--- config.mk ---
export PLATFORM = asap7
export DESIGN_NAME = uart_rx_ctrl
export DESIGN_NICKNAME = d
export VERILOG_FILES = /design/src/rtl/uart_pkg.sv /design/src/rtl/uart_rx_fifo.sv /design/src/rtl/uart_rx_ctrl.sv
export SDC_FILE = /design/constraint.sdc
export NUM_CORES = 1
export LEC_CHECK = 0
export BUFFER_PORTS_ARGS = -buffer_cell BUFx2_ASAP7_75t_R
export CAP_MARGIN = 20
export CORE_ASPECT_RATIO = 0.6
export CORE_MARGIN = 0.5
export CORE_UTILIZATION = 59
export CORNER = TC
export CTS_BUF_LIST = BUFx16f_ASAP7_75t_R
export DETAILED_ROUTE_END_ITERATION = 10
export PLACE_DENSITY = 0.9
export SKIP_CTS_REPAIR_TIMING = 1
export SKIP_LAST_GASP = 1
export SYNTH_ARGS = -nofsm -noshare
export SYNTH_HDL_FRONTEND = slang
export SYNTH_SLANG_ARGS = --single-unit
--- constraint.sdc ---
# times in ps, capacitances in fF
create_clock -name clk -period 320 [get_ports clk]
set_input_delay 16 -clock clk [delete_from_list [all_inputs] [get_ports clk]]
set_output_delay 16 -clock clk [all_outputs]
set_load 1 [all_outputs]
--- src/rtl/uart_pkg.sv ---
// Shared definitions for the UART receive controller: FSM state encoding,
// frame layout and the parity helper.
package uart_pkg;

  localparam int unsigned FRAME_W  = 10;
  localparam int unsigned DATA_MSB = 7;
  localparam int unsigned PAR_BIT  = 8;
  localparam int unsigned STOP_BIT = 9;

  typedef enum logic [1:0] {
    ST_DISABLED = 2'd0,
    ST_LISTEN   = 2'd1,
    ST_CHECK    = 2'd2,
    ST_STORE    = 2'd3
  } rx_state_t;

  // True when data XOR parity matches the expected sense (0 = even, 1 = odd).
  function automatic logic parity_ok(input logic [DATA_MSB:0] data,
                                     input logic parity,
                                     input logic odd);
    return ((^data) ^ parity) == odd;
  endfunction

endpackage

--- src/rtl/uart_rx_fifo.sv ---
// Small show-ahead FIFO for received bytes. Pointers wrap modulo DEPTH and
// occupancy is tracked separately so full and empty stay distinct.
module uart_rx_fifo #(
  parameter int unsigned DEPTH = 4,
  parameter int unsigned PTR_W = 2
) (
  input  logic             clk,
  input  logic             reset,
  input  logic             push,
  input  logic             pop,
  input  logic [7:0]       wdata,
  output logic [7:0]       rdata,
  output logic [PTR_W:0]   count,
  output logic             full,
  output logic             empty
);

  logic [7:0]       mem [DEPTH];
  logic [PTR_W-1:0] wr_ptr;
  logic [PTR_W-1:0] rd_ptr;
  logic             do_pop;
  logic             do_push;

  assign empty   = (count == '0);
  assign full    = (count == (PTR_W+1)'(DEPTH));
  assign do_pop  = pop & ~empty;
  // A pop in the same cycle frees the slot, so a full FIFO can still accept.
  assign do_push = push & (~full | do_pop);
  assign rdata   = mem[rd_ptr];

  // Storage, pointers and occupancy.
  always_ff @(posedge clk or posedge reset) begin
    if (reset) begin
      for (int unsigned i = 0; i < DEPTH; i++) mem[i] <= '0;
      wr_ptr <= '0;
      rd_ptr <= '0;
      count  <= '0;
    end else begin
      if (do_push) begin
        mem[wr_ptr] <= wdata;
        wr_ptr      <= wr_ptr + 1'b1;
      end
      if (do_pop) rd_ptr <= rd_ptr + 1'b1;
      if (do_push && !do_pop)      count <= count + 1'b1;
      else if (do_pop && !do_push) count <= count - 1'b1;
    end
  end

endmodule

--- src/rtl/uart_rx_ctrl.sv ---
// UART receive controller: gates the receiver, captures frames, checks
// parity/stop, buffers good bytes and keeps sticky error status.
// Optional macro UART_RX_TIMEOUT_EN adds the rx_timeout output.
module uart_rx_ctrl
  import uart_pkg::*;
#(
  parameter int unsigned DEPTH          = 4,
  parameter int unsigned PTR_W          = 2,
  parameter int unsigned PARITY_ODD     = 0,
  parameter int unsigned TIMEOUT_CYCLES = 2048
) (
  input  logic               clk,
  input  logic               reset,
  input  logic               en,
  input  logic [FRAME_W-1:0] rx_frame,
  input  logic               rx_char_received,
  output logic               rx_enable,
  output logic [7:0]         rd_data,
  output logic               rd_valid,
  input  logic               rd_ack,
  output logic [PTR_W:0]     count,
  output logic               err_parity,
  output logic               err_frame,
  output logic               err_overrun,
`ifdef UART_RX_TIMEOUT_EN
  output logic               rx_timeout,
`endif
  input  logic               clr_err
);

  rx_state_t          state, state_nxt;
  logic [FRAME_W-1:0] frame_q;
  logic               par_ok_q;
  logic               stop_ok_q;
  logic               fifo_full;
  logic               fifo_empty;
  logic               pop;
  logic               push;
  logic               good;
  logic               set_par, set_frm, set_ovr;

  assign pop      = rd_ack & ~fifo_empty;
  assign rd_valid = ~fifo_empty;
  assign good     = par_ok_q & stop_ok_q;

  // State register.
  always_ff @(posedge clk or posedge reset) begin
    if (reset) state <= ST_DISABLED;
    else       state <= state_nxt;
  end

  // Next-state, receiver enable, push and error-set decisions.
  always_comb begin
    state_nxt = state;
    rx_enable = 1'b0;
    push      = 1'b0;
    set_par   = 1'b0;
    set_frm   = 1'b0;
    set_ovr   = 1'b0;
    unique case (state)
      ST_DISABLED: begin
        if (en) state_nxt = ST_LISTEN;
      end
      ST_LISTEN: begin
        rx_enable = 1'b1;
        if (rx_char_received) state_nxt = ST_CHECK;
        else if (!en)         state_nxt = ST_DISABLED;
      end
      ST_CHECK: begin
        rx_enable = 1'b1;
        set_ovr   = rx_char_received;
        state_nxt = ST_STORE;
      end
      ST_STORE: begin
        rx_enable = 1'b1;
        set_par   = ~par_ok_q;
        set_frm   = ~stop_ok_q;
        // Full FIFO only loses the byte when no pop frees a slot this cycle.
        push      = good & (~fifo_full | pop);
        set_ovr   = rx_char_received | (good & fifo_full & ~pop);
        state_nxt = en ? ST_LISTEN : ST_DISABLED;
      end
      default: state_nxt = ST_DISABLED;
    endcase
  end

  // Frame capture in LISTEN and check results in CHECK.
  always_ff @(posedge clk or posedge reset) begin
    if (reset) begin
      frame_q   <= '0;
      par_ok_q  <= 1'b0;
      stop_ok_q <= 1'b0;
    end else begin
      if (state == ST_LISTEN && rx_char_received) frame_q <= rx_frame;
      if (state == ST_CHECK) begin
        par_ok_q  <= parity_ok(frame_q[DATA_MSB:0], frame_q[PAR_BIT],
                               PARITY_ODD != 0);
        stop_ok_q <= frame_q[STOP_BIT];
      end
    end
  end

  // Sticky error flags; a set wins over a same-cycle clear.
  always_ff @(posedge clk or posedge reset) begin
    if (reset) begin
      err_parity  <= 1'b0;
      err_frame   <= 1'b0;
      err_overrun <= 1'b0;
    end else begin
      err_parity  <= set_par | (err_parity  & ~clr_err);
      err_frame   <= set_frm | (err_frame   & ~clr_err);
      err_overrun <= set_ovr | (err_overrun & ~clr_err);
    end
  end

  uart_rx_fifo #(
    .DEPTH (DEPTH),
    .PTR_W (PTR_W)
  ) u_fifo (
    .clk   (clk),
    .reset (reset),
    .push  (push),
    .pop   (rd_ack),
    .wdata (frame_q[DATA_MSB:0]),
    .rdata (rd_data),
    .count (count),
    .full  (fifo_full),
    .empty (fifo_empty)
  );

`ifdef UART_RX_TIMEOUT_EN
  localparam int unsigned TO_W = $clog2(TIMEOUT_CYCLES + 1);
  logic [TO_W-1:0] to_cnt;

  // Idle counter: restarts on any FIFO activity or while empty, saturates.
  always_ff @(posedge clk or posedge reset) begin
    if (reset)                         to_cnt <= '0;
    else if (push || pop || fifo_empty) to_cnt <= '0;
    else if (to_cnt != '1)             to_cnt <= to_cnt + 1'b1;
  end

  assign rx_timeout = ~fifo_empty & (to_cnt >= TO_W'(TIMEOUT_CYCLES));
`endif

endmodule

==> results of run 1 <==
[cells in the mapped netlist, drive strengths merged]
| master | count | area (um2) |
|---|---|---|
| OR4 | 1 | 0.117 |
| TIEHI | 1 | 0.0437 |
| XOR2 | 2 | 0.321 |
| BUF | 18 | 1.74 |
| AND3 | 7 | 0.612 |
| AOI21 | 19 | 2.22 |
| FA | 1 | 0.204 |
| OA21 | 29 | 2.96 |
| XNOR2 | 11 | 1.76 |
| OA211 | 8 | 0.933 |
| DFFASRHQN | 56 | 21.2 |
| NOR2 | 12 | 1.05 |
| NAND2 | 41 | 3.59 |
| AND2 | 18 | 1.57 |
| OAI21 | 1 | 0.117 |
| OA222 | 1 | 0.175 |
| AO22 | 2 | 0.262 |
| INV | 31 | 1.36 |
| OR3 | 3 | 0.262 |
| NAND3 | 1 | 0.160 |
| AO21 | 18 | 1.57 |
[layout by cell type, fill, tap and decap left out]
| cell type | Yosys | routed |
|---|---|---|
| BUFx2 | 13 | 42 |
| OA21x2 | 29 | 29 |
| OR3x1 | 3 | 3 |
| INVx1 | 31 | 32 |
| AND2x2 | 18 | 18 |
| OA222x2 | 1 | 1 |
| INVx2 | 0 | 2 |
| TIEHIx1 | 1 | 56 |
| NOR2x1 | 12 | 12 |
| FAx1 | 1 | 1 |
| OAI21x1 | 1 | 1 |
| BUFx16f | 0 | 5 |
| DFFASRHQNx1 | 56 | 56 |
| AO21x1 | 18 | 18 |
| XOR2x2 | 2 | 2 |
| AND3x1 | 7 | 7 |
| BUFx3 | 1 | 13 |
| XNOR2x2 | 11 | 11 |
| OA211x2 | 8 | 8 |
| NAND3x1 | 1 | 1 |
| OR4x2 | 1 | 1 |
| AO22x1 | 2 | 2 |
| NAND2x1 | 41 | 41 |
| AOI21x1 | 19 | 19 |
[per-layer routing]
metal / GRT usage (%) / vias to the layer above / wire, um
M6: 0 / 0 / 0
M3: 19.5 / 186 / 358
M5: 1.80 / 0 / 11
M1: - / 1036 / -
M4: 2.38 / 24 / 95
M7: 0 / - / 0
M2: 28.6 / 1504 / 268
[worst max path at each step]
stage | end | startpoint
finish | u_fifo.mem[7] | stop_ok_q
global route | u_fifo.mem[7] | stop_ok_q
CTS | u_fifo.mem[4] | stop_ok_q
detailed placement | u_fifo.mem[7] | stop_ok_q
global placement | u_fifo.mem[5] | par_ok_q
floorplan | u_fifo.count[2] | state[0]
[sequential cells by signal (all words and copies together), names as in the netlist]
| name | cells |
|---|---|
| err_overrun | 1 |
| state | 2 |
| par_ok_q | 1 |
| err_parity | 1 |
| err_frame | 1 |
| stop_ok_q | 1 |
| u_fifo.mem | 32 |
| u_fifo.rd_ptr | 2 |
| u_fifo.count | 3 |
| u_fifo.wr_ptr | 2 |
| frame_q | 10 |
[power by group through the flow]
stage	Sequential, mW	Combinational [mW]	Clock (mW)
floorplan	0.409	0.443	0
global placement	0.424	0.514	0
detailed placement	0.426	0.522	0
CTS	0.422	0.524	0.184
global route	0.428	0.549	0.189
finish	0.423	0.524	0.183
[worst register-to-register path, stage delays in order (launching register included)]
cell         delay, ps
DFFASRHQNx1         68
OR4x2               57
AOI21x1             21
BUFx3               27
AND3x1              31
BUFx3               31
OA21x2              28
[logic make-up (layout without fill, tap and decap cells)]
logic type	count (synthesis)	in the layout	synth area share, %
and+or+nand+nor	83	83	17.4
AOI/OAI and AO/OA	78	78	19.5
DFF	56	56	50.2
buffers and inverters	49	94	7.32
xor gates and xnor gates	13	13	4.93
adders and majority gates	1	1	0.483
other	1	56	0.104
[cell type report]
class | instances | area (um2)
clock inverter | 3 | 0.146
timing repair buffer | 55 | 4.20
inverter | 31 | 1.37
sequential | 56 | 21.2
tie | 56 | 2.45
multi-input combinational | 175 | 17.9
tap | 48 | 1.40
fill | 324 | 20.0
clock buffer | 5 | 1.60
==> run metrics, run 1 <==
actual slew at the worst max-slew pin=237 ps; P_int=0.747 mW; Final min period=281 ps; Max Root-Sink Buffers=2; RSZ-0062 raised after global routing=no; Root Driver=BUFx16f; DIE HEIGHT=between 7 and 8 um; GRT overflow=0; Avg Inst Size Synth=0.150 um2; fin area=50.3 um2; placed cells=410; Net Switching=0.383 mW; GRT Util Overall=between 10% and 20%; Fmax=between 3000 and 4000 MHz; Die Area=90.1 um2; mapped cell area=between 40 and 50 um2; RR Startpoint=stop_ok_q; Fin. Hold Viols=0; antenna cells=0; io pins=32; DR vias/cell=about 6.4; most frequent CP cell=BUFx3; Hold Path End=err_overrun; Hold Path Class=primary input to register; Clk pwr share=between 15 and 20%; worst r2r dst=u_fifo.mem[7]; number of global-route vias before repair=about 2.4k; DR WL/cell=about 1.7 um; sequential fraction of the synthesis area=50.2%; status=complete, no violations; Max rail drop VDD=around 0.0085 V; Worst Hold Depth=3; Initial Utilization=about 60%; Worst Setup Path Type=register to register; Layout Cells excl Fill=429; crit-path cells=OR4x2 > AOI21x1 > BUFx3 > AND3x1 > BUFx3 > OA21x2; CTS tree=done; flip-flop and latch count after synthesis=56; Max Cap Violations=0; max-slew violation count=0; share of cells above drive strength 1=around a third; IO buf count=31; Area after DPL=~48 um2; Total Power=1.13 mW; Max-slew headroom=between 20% and 30%; Area Overhead vs Synth=19.0%; Seq pwr share=37.4%; CP required=approximately 340 ps; Reg2Reg Setup Slack=39 ps; DRC=0; slowest cell on the critical path=DFFASRHQNx1; pre-CTS WS=between 40 and 50 ps; clock buffer count from CTS=5; FF-to-FF path depth=6; DP HPWL=529 um; Antenna Nets Post-Route=0; Ys Warns=1; H-tree levels=2; Die W=11.9 um; Layout Utilization=71.5%; skew final=between 3 and 4 ps; Placer Congestion=0.595; post-synth cell types=24; final setup vio count=0; WHS=5.54 ps; NumNets Final=397; first-pass GRT wire length=approximately 1.2 mm; crit-path max FO=10; Rows=24; Worst-path clk slew=13 ps; Power per Cell Area=22500 nW/um2; CP Launch Type=register; Critical Path AT=304 ps; crit-path leading delay family=simple AND/OR/NAND/NOR gates; Setup WS post-layout=38.6 ps; setup tns final=0 ps; min-delay src=clr_err; cells after synthesis=between 200 and 300; Tcrit/Tclk final=approximately 88%; CP Buf/Inv Count=2; CP peak stage delay=a little under 70 ps; Pre-Repair DR Iteration Count=4; Vias=2750; largest net degree at the start of global routing=57; Core Box Area=between 70 and 80 um2; LEAKAGE=35.4 nW; clock sink total=56; Worst path depth=6; drt total wl=733 um; worst skew pair latency=41 ps; Switching Share=33.9%; CP Capture Type=register; Comb pwr share=46.4%; DRT iter0 DRCs=58
No activity file was read; power rests on OpenSTA's default activity.
==> inputs of run 2 (changes only) <==
--- a/config.mk
+++ b/config.mk
@@ -9,11 +9,11 @@
 export CAP_MARGIN = 20
 export CORE_ASPECT_RATIO = 0.6
 export CORE_MARGIN = 0.5
-export CORE_UTILIZATION = 59
+export CORE_UTILIZATION = 40
 export CORNER = TC
 export CTS_BUF_LIST = BUFx16f_ASAP7_75t_R
 export DETAILED_ROUTE_END_ITERATION = 10
-export PLACE_DENSITY = 0.9
+export PLACE_DENSITY = 0.69
 export SKIP_CTS_REPAIR_TIMING = 1
 export SKIP_LAST_GASP = 1
 export SYNTH_ARGS = -nofsm -noshare
==> run metrics, run 2 (synthesis gave the netlist of run 1 again) <==
Core Box Area=about 100 um2; DIE HEIGHT=approximately 9.0 um; NumNets Final=394; final setup vio count=0; Antenna Nets Post-Route=0; first-pass GRT wire length=1.16 mm; CP required=about 340 ps; number of global-route vias before repair=2403; status=complete, no violations; Layout Cells excl Fill=436; Critical Path AT=320 ps; largest net degree at the start of global routing=57; Pre-Repair DR Iteration Count=2; share of cells above drive strength 1=34.1%; Die Area=128 um2; LEAKAGE=34.9 nW; Power per Cell Area=about 23000 nW/um2; DRT iter0 DRCs=82; Final min period=297 ps; H-tree levels=2; FF-to-FF path depth=7; Hold Path Class=primary input to register; IO buf count=31; CTS tree=done; Area Overhead vs Synth=19.2%; DR vias/cell=6.28; CP Capture Type=register; skew final=3.69 ps; io pins=32; commonest cells after routing, fill and taps aside=56 x DFFASRHQNx1, 56 x TIEHIx1, 42 x BUFx2, 41 x NAND2x1, 32 x INVx1; Fin. Hold Viols=0; Die W=14.3 um; GRT Util Overall=7.20%; setup tns final=0 ps; worst skew pair latency=42 ps; DRC=0; Initial Utilization=41.0%; Rows=29; fin area=~50 um2; CP Launch Type=register; Largest regs=u_fifo.mem: 32 flops, frame_q: 10 flops, u_fifo.count: 3 flops; max FFs per register=32; Reg with most FFs=u_fifo.mem; Worst-path clk slew=15 ps; DP HPWL=511 um; DR WL/cell=1.62 um; Worst Hold Depth=3; Area after DPL=47.8 um2; Max-slew headroom=23.6%; Max rail drop VDD=0.00528 V; Fmax=around 3400 MHz; Vias=2738; max-slew violation count=0; Root Driver=BUFx16f; crit-path max FO=7; Worst Setup Path Type=register to register; GRT overflow=0; drt total wl=705 um; placed cells=417; Tcrit/Tclk final=92.8%; Max Root-Sink Buffers=2; clock buffer count from CTS=5; clock sink total=56; Placer Congestion=approximately 0.53; actual slew at the worst max-slew pin=245 ps; RSZ-0062 raised after global routing=no; Max Cap Violations=0; antenna cells=0; Layout Utilization=48.8%; WHS=3.34 ps
## run 2: cell types whose count changed in the layout (fill, tap and decap cells not counted)
cell and delta:
BUFx3 -3, INVx2 -1, INVx5 +1
## run 2: worst max-delay path, cell delays in order (launching register included)
cell	delay, ps
DFFASRHQNx1	69
OR4x2	56
AOI21x1	37
NAND2x1	22
FAx1	32
NAND2x1	14
OA21x2	19
XNOR2x2	28
## run 2: where the power goes
part           total [mW]  leakage, nW  switching [mW]  internal (mW)
Combinational       0.522         22.0           0.229          0.292
Sequential          0.425         10.2          0.0819          0.343
Clock               0.188         2.74          0.0764          0.111
## run 2: path summary, 6_finish.rpt
path	from	endpoint	slack, ps
setup reg to reg	stop_ok_q	u_fifo.count[2]	23
hold / removal	clr_err	err_parity	3
hold reg to reg	u_fifo.mem[21]	u_fifo.mem[21]	59
setup / recovery	stop_ok_q	u_fifo.count[2]	23
max in group asynchronous	reset	u_fifo.mem[17]	240
min in group asynchronous	reset	err_parity	28
## run 2: cell type report
type | count | area, um2
Tie cell | 56 | 2.45
Sequential cell | 56 | 21.2
Inverter | 31 | 1.37
Multi-Input combinational cell | 175 | 17.9
Clock buffer | 5 | 1.60
Fill cell | 529 | 52.8
Timing Repair Buffer | 52 | 3.94
Clock inverter | 3 | 0.190
Tap cell | 58 | 1.69
## run 2: per-stage QoR
step,power (mW),setup slack [ps]
6_report,1.13,23.0
2_1_floorplan,0.852,31.0
4_1_cts,1.14,24.1
5_1_grt,1.18,13.6
3_3_place_gp,0.943,35.6
3_5_place_dp,0.949,28.2
## run 2: layer usage
layer | GRT usage (%) | wire, um | up-vias
M4 | 2.41 | 72 | 21
M5 | 1.50 | 14 | 0
M1 | - | - | 1030
M6 | 0 | 0 | 0
M7 | 0 | 0 | -
M3 | 11.9 | 297 | 146
M2 | 19.6 | 322 | 1541
==> inputs of run 3 (changes only) <==
--- a/config.mk
+++ b/config.mk
@@ -6,14 +6,14 @@
 export NUM_CORES = 1
 export LEC_CHECK = 0
 export BUFFER_PORTS_ARGS = -buffer_cell BUFx2_ASAP7_75t_R
-export CAP_MARGIN = 20
 export CORE_ASPECT_RATIO = 0.6
-export CORE_MARGIN = 0.5
+export CORE_MARGIN = 1
 export CORE_UTILIZATION = 40
 export CORNER = TC
 export CTS_BUF_LIST = BUFx16f_ASAP7_75t_R
 export DETAILED_ROUTE_END_ITERATION = 10
 export PLACE_DENSITY = 0.69
+export RECOVER_POWER = 100
 export SKIP_CTS_REPAIR_TIMING = 1
 export SKIP_LAST_GASP = 1
 export SYNTH_ARGS = -nofsm -noshare
==> run metrics, run 3 (synthesis gave the netlist of run 1 again) <==
max-slew violation count=57; Max Root-Sink Buffers=2; H-tree levels=2; crit-path cells=OR4x2 > AOI21x1 > AND3x1 > BUFx2 > OA21x2; share of cells above drive strength 1=34.1%; Fmax=3370 MHz; status=finished with violations; Pre-Repair DR Iteration Count=3; commonest cells after routing, fill and taps aside=56 x DFFASRHQNx1, 56 x TIEHIx1, 48 x BUFx2, 41 x NAND2x1, 32 x INVx1; M3 wire length=315 um; worst r2r dst=u_fifo.mem[0]; fin area=50.2 um2; Critical Path Source=stop_ok_q; FF-to-FF path depth=5; # fillers=around 530; Area Overhead vs Synth=18.9%; Hold Path Class=primary input to register; CP Capture Type=register; largest net degree at the start of global routing=between 50 and 60; NumNets Final=just under 400; Root Driver=BUFx16f; Initial Utilization=around 40%; CP required=342 ps; Max rail drop VDD=0.00555 V; io pins=32; Rows=29; clock buffer count from CTS=5; first-pass GRT wire length=1.19 mm; Max Cap Violations=1; Critical Path AT=319 ps; Power per Cell Area=22500 nW/um2; Worst Setup Path Type=register to register; DRC=0; drt total wl=around 730 um; M2 wire length=339 um; GRT overflow=0; antenna cells=0; DR vias/cell=6.15; worst skew pair latency=42 ps; Die Area=152 um2; Antenna Nets Post-Route=0; LEAKAGE=34.5 nW; DR WL/cell=1.67 um; placed cells=417; DIE HEIGHT=approximately 10 um; DP HPWL=about 530 um; skew final=3.64 ps; Final min period=297 ps; number of global-route vias before repair=about 2.4k; crit-path max FO=17; Worst-path clk slew=14 ps; final setup vio count=0; setup tns final=0 ps; Tcrit/Tclk final=92.8%; Fin. Hold Viols=0; Area after DPL=47.8 um2; RR Startpoint=stop_ok_q; CP peak stage delay=67 ps; Die W=15.3 um; IO buf count=31; actual slew at the worst max-slew pin=470 ps; min-delay src=clr_err; Reg2Reg Setup Slack=roughly 23 ps; Reg with most FFs=u_fifo.mem; M4 routed WL=54 um; clock sink total=56; RSZ-0062 raised after global routing=no; Largest regs=u_fifo.mem: 32 flops, frame_q: 10 flops, u_fifo.count: 3 flops; CTS tree=done; CP Launch Type=register; DRT iter0 DRCs=80; Core Box Area=104 um2; Max-slew headroom=-47.0%; Vias=2682; violated checks=capacitance limit, slew limit; GRT Util Overall=6.16%; crit path to=u_fifo.mem[0]; Layout Cells excl Fill=around 440; max FFs per register=32; Placer Congestion=0.546; slowest cell on the critical path=DFFASRHQNx1
[run 3: area by class of cell]
cell class,count,area [um2],area share (%)
multi-input combinational,175,17.9,35.6
timing repair buffer,52,3.85,7.66
inverter,31,1.36,2.70
tap,58,1.69,3.37
clock buffer,5,1.60,3.19
sequential,56,21.2,42.3
clock inverter,3,0.175,0.348
tie,56,2.45,4.88
[run 3: worst max-delay path, delay by kind of cell (launching register included)]
family | cells | cell delay (ps)
simple gates | 2 | 86
compound gates | 2 | 71
flops | 1 | 67
buf+inv | 1 | 49
[run 3: power breakdown]
| part | total [mW] | switching, mW | leakage, nW | internal (mW) |
|---|---|---|---|---|
| clock network | 0.186 | 0.0749 | 2.71 | 0.111 |
| registers | 0.424 | 0.0808 | 10.2 | 0.343 |
| logic | 0.521 | 0.231 | 21.7 | 0.291 |
[run 3: metal layers]
metal  GRT usage, %  share of wire, %  vias up
M2             16.5                47     1523
M7                0                 0        -
M5             1.62               2.7        0
M4             2.26               7.4       23
M3             10.2                43      106
M1                -                 -     1030
M6                0                 0        0
[run 3: worst min-delay path by stage]
stage                       to  slack [ps]  cells after the start
floorplan           frame_q[8]          27                      1
global placement    frame_q[2]          43                      2
detailed placement  frame_q[2]          43                      2
CTS                 frame_q[2]          -3                      2
global route        err_parity           3                      3
finish              err_parity           4                      3
[run 3: through the flow]
stage	setup slack (ps)	util (%)	hold WS, ps	total power [mW]
6_report	23.1	48.5	3.92	1.13
5_1_grt	13.4	48.5	3.50	1.17
2_1_floorplan	31.0	-	26.7	0.852
3_5_place_dp	31.2	46.1	43.2	0.952
4_1_cts	27.0	47.8	-3.36	1.14
3_3_place_gp	35.8	46.1	43.1	0.945
